===== config.mk =====
export PLATFORM = ihp-sg13g2
export DESIGN_NAME = conv_weight_sequencer
export DESIGN_NICKNAME = d
export VERILOG_FILES = /design/src/rtl/conv_ctrl_pkg.sv /design/src/rtl/kernel_shadow_reg.sv /design/src/rtl/conv_weight_sequencer.sv
export SDC_FILE = /design/constraint.sdc
export NUM_CORES = 1
export LEC_CHECK = 0
export BUFFER_PORTS_ARGS = -buffer_cell sg13g2_buf_1
export CORE_AREA = 22 22 162 165
export DETAILED_ROUTE_END_ITERATION = 10
export DIE_AREA = 0 0 184 187
export HOLD_SLACK_MARGIN = 0.06
export PLACE_DENSITY = 0.78
export SYNTH_ARGS = -nofsm -noshare
export SYNTH_HDL_FRONTEND = slang
export SYNTH_SLANG_ARGS = --single-unit

===== constraint.sdc =====
create_clock -name clk -period 1.2 [get_ports clk]
set_input_delay 0.24 -clock clk [delete_from_list [all_inputs] [get_ports clk]]
set_output_delay 0.24 -clock clk [all_outputs]
set_load 0.005 [all_outputs]

===== src/rtl/conv_ctrl_pkg.sv =====
// Shared FSM encodings, default kernel geometry and width helper for the weight sequencer.
package conv_ctrl_pkg;

  typedef enum logic [2:0] {
    IDLE    = 3'd0,
    FETCH_W = 3'd1,
    FETCH_B = 3'd2,
    CAPTURE = 3'd3,
    PRESENT = 3'd4,
    DONE    = 3'd5
  } state_e;

  localparam int unsigned DEF_KSIZE = 3;
  localparam int unsigned DEF_KK    = DEF_KSIZE * DEF_KSIZE;

  // Ceiling log2, never below 1 so single-entry counters still get a real bit.
  function automatic int unsigned clog2(input int unsigned n);
    int unsigned r;
    r = 1;
    while ((64'd1 << r) < 64'(n)) r++;
    return r;
  endfunction

endpackage


===== src/rtl/kernel_shadow_reg.sv =====
// Shadow bank holding one filter's weights and its bias for presentation to the MAC array.
module kernel_shadow_reg #(
  parameter int unsigned DATA_W = 8,
  parameter int unsigned BIAS_W = 16,
  parameter int unsigned KK     = 9,
  parameter int unsigned IW     = 4
) (
  input  logic                 clk,
  input  logic                 rst_n,
  input  logic                 w_we,
  input  logic [IW-1:0]        w_idx,
  input  logic [DATA_W-1:0]    w_data,
  input  logic                 b_we,
  input  logic [BIAS_W-1:0]    b_data,
  output logic [KK*DATA_W-1:0] kernel,
  output logic [BIAS_W-1:0]    bias
);

  // Indexed weight slot write; cleared on reset.
  always_ff @(posedge clk or negedge rst_n) begin
    if (!rst_n) begin
      kernel <= '0;
    end else if (w_we) begin
      kernel[w_idx*DATA_W +: DATA_W] <= w_data;
    end
  end

  // Bias word write; cleared on reset.
  always_ff @(posedge clk or negedge rst_n) begin
    if (!rst_n) begin
      bias <= '0;
    end else if (b_we) begin
      bias <= b_data;
    end
  end

endmodule


===== src/rtl/conv_weight_sequencer.sv =====
// Fetches each filter's weights and bias from the weight memory, stages them in the
// shadow bank and presents them to the convolution engine over valid/ready.
module conv_weight_sequencer
  import conv_ctrl_pkg::*;
#(
  parameter int unsigned DATA_W      = 8,
  parameter int unsigned BIAS_W      = 16,
  parameter int unsigned KSIZE       = DEF_KSIZE,
  parameter int unsigned NUM_FILTERS = 4,
  parameter int unsigned ADDR_W      = 8
) (
  input  logic                            clk,
  input  logic                            rst_n,
  input  logic                            start,
  input  logic                            abort,
  output logic                            mem_rd_en,
  output logic                            mem_sel_bias,
  output logic [ADDR_W-1:0]               mem_addr,
  input  logic [DATA_W-1:0]               mem_rdata,
  output logic                            kern_valid,
  input  logic                            kern_ready,
  output logic [KSIZE*KSIZE*DATA_W-1:0]   kernel_out,
  output logic [BIAS_W-1:0]               bias_out,
  output logic [clog2(NUM_FILTERS)-1:0]   filter_idx,
  output logic                            busy,
  output logic                            done
);

  localparam int unsigned KK = KSIZE * KSIZE;
  localparam int unsigned FW = clog2(NUM_FILTERS);
  localparam int unsigned IW = clog2(KK);

  state_e            state, state_d;
  logic [FW-1:0]     f, f_d;
  logic [IW-1:0]     i, i_d;
  logic              rd_d, sel_d, valid_d, done_d, busy_d;
  logic [ADDR_W-1:0] addr_d;
  logic              w_we, b_we;
  logic [IW-1:0]     w_idx;
  logic [BIAS_W-1:0] bias_ext;

  assign bias_ext   = {{(BIAS_W-DATA_W){mem_rdata[DATA_W-1]}}, mem_rdata};
  assign filter_idx = f;

  // State, counters and registered outputs.
  always_ff @(posedge clk or negedge rst_n) begin
    if (!rst_n) begin
      state        <= IDLE;
      f            <= '0;
      i            <= '0;
      mem_rd_en    <= 1'b0;
      mem_sel_bias <= 1'b0;
      mem_addr     <= '0;
      kern_valid   <= 1'b0;
      done         <= 1'b0;
      busy         <= 1'b0;
    end else begin
      state        <= state_d;
      f            <= f_d;
      i            <= i_d;
      mem_rd_en    <= rd_d;
      mem_sel_bias <= sel_d;
      mem_addr     <= addr_d;
      kern_valid   <= valid_d;
      done         <= done_d;
      busy         <= busy_d;
    end
  end

  // Next state, capture strobes and next output values decoded from the next state.
  always_comb begin
    state_d = state;
    f_d     = f;
    i_d     = i;
    w_we    = 1'b0;
    w_idx   = i - IW'(1);
    b_we    = 1'b0;
    rd_d    = 1'b0;
    sel_d   = 1'b0;
    addr_d  = mem_addr;
    valid_d = 1'b0;
    done_d  = 1'b0;

    case (state)
      IDLE: begin
        if (start) begin
          state_d = FETCH_W;
          f_d     = '0;
          i_d     = '0;
        end
      end
      FETCH_W: begin
        w_we = (i != '0);
        if (i == IW'(KK-1)) state_d = FETCH_B;
        else                i_d     = i + IW'(1);
      end
      FETCH_B: begin
        w_we    = 1'b1;
        w_idx   = IW'(KK-1);
        state_d = CAPTURE;
      end
      CAPTURE: begin
        b_we    = 1'b1;
        state_d = PRESENT;
      end
      PRESENT: begin
        if (kern_ready) begin
          if (f == FW'(NUM_FILTERS-1)) begin
            state_d = DONE;
          end else begin
            f_d     = f + FW'(1);
            i_d     = '0;
            state_d = FETCH_W;
          end
        end
      end
      DONE:    state_d = IDLE;
      default: state_d = IDLE;
    endcase

    if (abort) state_d = IDLE;

    case (state_d)
      FETCH_W: begin
        rd_d   = 1'b1;
        addr_d = ADDR_W'(ADDR_W'(f_d) * ADDR_W'(KK) + ADDR_W'(i_d));
      end
      FETCH_B: begin
        rd_d   = 1'b1;
        sel_d  = 1'b1;
        addr_d = ADDR_W'(f_d);
      end
      PRESENT: valid_d = 1'b1;
      DONE:    done_d  = 1'b1;
      default: ;
    endcase

    busy_d = (state_d != IDLE);
  end

  kernel_shadow_reg #(
    .DATA_W (DATA_W),
    .BIAS_W (BIAS_W),
    .KK     (KK),
    .IW     (IW)
  ) u_shadow (
    .clk    (clk),
    .rst_n  (rst_n),
    .w_we   (w_we),
    .w_idx  (w_idx),
    .w_data (mem_rdata),
    .b_we   (b_we),
    .b_data (bias_ext),
    .kernel (kernel_out),
    .bias   (bias_out)
  );

endmodule

==> results.cfg <==
[critical_path]
r2r_start = state[0]
r2r_slack_ns = -0.16
cp-end-kind = flip-flop
cp.required_ns = 1.37
ff2ff_path_depth = 9
crit_type = flip-flop to flip-flop
crit_family = simple AND/OR/NAND/NOR gates
worstPathCellList = nor2b_2, nor2b_2, buf_1, nand2_2, a21oi_2, nand3b_1, nor2b_2, inv_2, mux2_1
regToRegEndpoint = mem_addr[1]
cp_common_cell = nor2b_2
cpPeakStageDelay_ns = 0.20
arrival_ns = 1.53
startpoint_type = flip-flop
path_buf_inv = 2
cp_max_fo = 5
slowest_stage = dfrbpq_2

[floorplan]
coreArea_um2 = 19500
rows = 37
floorplan.die_area_um2 = 34400
die_x_um = 184
start_util = 0.392
boundaryPins = 116
die_h_um = 187
nWellTaps = 0

[clocking]
h-tree-depth = 4
cts_tree = built
cts-root-buf = buf_8
cts_buffers = 17
clock_path_buffers = 2
clkTransAtPathRegs_ns = 0.03
clk_latency_ns = 0.30
clock_sinks = 100

[flow_run]
cap_violations = 0

[cells_and_area]
final_common_cell = buf_1
drive_gt1_frac = 0.146
finalNonFillerCells = 597
final_cell_mix = buf_1, dfrbpq_1, nand2_1
fillers = 1034
area_growth_syn_to_layout_pct = 35.7
regArea_um2 = 4900
multiInputGateArea_um2 = 2620
diodes = 0
final_util = 0.532
nets = 600

[synthesis]
yosys_warnings = 1
yosys.area.top_type = dfrbpq_1
synthDistinctLibCells = 30
syn-cell-area_um2 = 7650
ys_top_cells_by_area = dfrbpq_1, mux2_1, nand2_1
netlist_instances = 361
synth_seq_cells = 100
syn_area_per_cell_um2 = 21.2
synth.top_cell.area_share = 0.640
synth-seq-area-share = 0.640
ys.flop_type = dfrbpq_1

[drt]
drt_first_pass_iters = 4
ant_nets = 0
vias = 3407
drc = 0
via_per_inst = 5.71
first_iter_violations = 170
wl_mm = 17.4
wl_per_cell_um = 29.1

[sta]
holdWs_ns = 0.165
tightestPinTransition_ns = 0.369
setup_viol = 54
timing.slew.headroom = 0.853
drv_fanout = 1
fin_crit_sh = 1.13
drv_slew = 0
finClkSkew_ns = 0.0128
finalHoldViolCount = 0
fmax_ghz = 0.738
period_needed_ns = 1.36
fin_ws_ns = -0.155
rsz0062_at_grt = yes

[power]
power.internal_mw = 8.61
p_switching_mw = 2.15
power.density_nw_per_um2 = 1040
combPwrFrac = 0.153
leakagePower_nw = 654
netSwitchingFraction = 0.200
seq_power_share = 0.567
ir_drop_mv = 7.99
clockPowerShare = 0.280

[worst_hold_path]
min-delay-start = abort
holdPathStages = 2
hold_path.class = input pin to flip-flop
min_to = state[1]

[status]
outcome = complete, but fails checks
violations = fanout limit, setup timing

[place]
gp_congestion = 0.525
detailed_place_hpwl_mm = 13.4
place_worst_setup_slack_ns = -0.262
port_buffers = 113
dp_cells = 547

[global_route]
first_global_vias = 3515
grt_pass1_wl_mm = 25.9
grt_max_degree = 17
gr-total-overflow = 0
antenna_found_initial = 0
track_usage = 0.0690
metal layers:
| layer | global-route usage | wire length (um) |
|---|---|---|
| Metal2 | 0.182 | 9550 |
| Metal3 | 0.103 | 7400 |
| Metal4 | 0.00147 | 402 |
| Metal5 | 0 | 0 |
cells in the mapped netlist (3+ instances only):
master,number
dfrbpq_1,100
nand2_1,63
mux2_1,49
o21ai_1,43
buf_1,15
nor2_1,14
a21oi_1,10
inv_1,6
nor2b_1,6
nor3_1,6
nand2b_1,5
xnor2_1,5
a21o_1,4
buf_2,4
nand3b_1,4
a22oi_1,3
and2_1,3
nor2b_2,3
or2_1,3
power groups by stage:
stage	Sequential [mW]	Clock, mW	Combinational (mW)
finish	6.10	3.01	1.65
global route	6.18	3.21	1.86
CTS	6.11	3.07	1.68
detailed placement	6.14	0	1.63
global placement	6.11	0	1.58
floorplan	6.11	0	0.661
logic make-up after synthesis:
logic type      count (synthesis)  share of synthesized area
xor+xnor                        5                    0.00948
mux                            49                      0.116
simple gates                  115                      0.125
compound gates                 63                     0.0794
other cells                     1                   0.000948
buf+inv                        28                     0.0292
flops                         100                      0.640
worst max-delay path by stage:
| stage | cells past startpoint | to | slack [ns] | from |
|---|---|---|---|---|
| 2_1_floorplan | 9 | mem_addr[4] | -0.1 | state[0] |
| 3_3_place_gp | 9 | mem_addr[4] | -0.17 | kern_ready |
| 3_5_place_dp | 10 | mem_addr[1] | -0.26 | kern_ready |
| 4_1_cts | 8 | mem_addr[4] | -0.12 | state[0] |
| 5_1_grt | 9 | mem_addr[2] | -0.25 | state[0] |
| 6_report | 9 | mem_addr[1] | -0.16 | state[0] |
flip-flops by register name, indices dropped and copies added (netlist names):
register	flops
busy	1
done	1
filter_idx	2
i	4
kern_valid	1
mem_addr	6
mem_rd_en	1
mem_sel_bias	1
state	3
u_shadow.bias	8
u_shadow.kernel	72
area by class of cell:
cell class	instances	share of cell area
Sequential cell	100	0.472
Multi-Input combinational cell	232	0.253
Timing Repair Buffer	227	0.191
Clock buffer	17	0.0722
Clock inverter	12	0.00629
Inverter	7	0.00402
Tie cell	2	0.00140
through the flow:
step,cell area [um^2],power (mW),setup TNS (ns)
3_5_place_dp,9180,7.77,-5.98
4_1_cts,10300,10.9,-2.32
3_3_place_gp,9160,7.69,-3.88
6_report,10400,10.8,-2.75
2_1_floorplan,7730,6.77,-2.46
5_1_grt,10400,11.2,-7.43
timing repair:
| action | 4_1_cts | 5_1_grt |
|---|---|---|
| endpoints found under the setup margin | 69 | 84 |
| hold buffers | 0 | 0 |
| hold endpoints to repair | 0 | 0 |
| gates cloned | 0 | 0 |
| setup buffers | 14 | 8 |
| pin swaps | 13 | 11 |
| resized for setup | 35 | 7 |
Power figures use the tool's default switching activity.
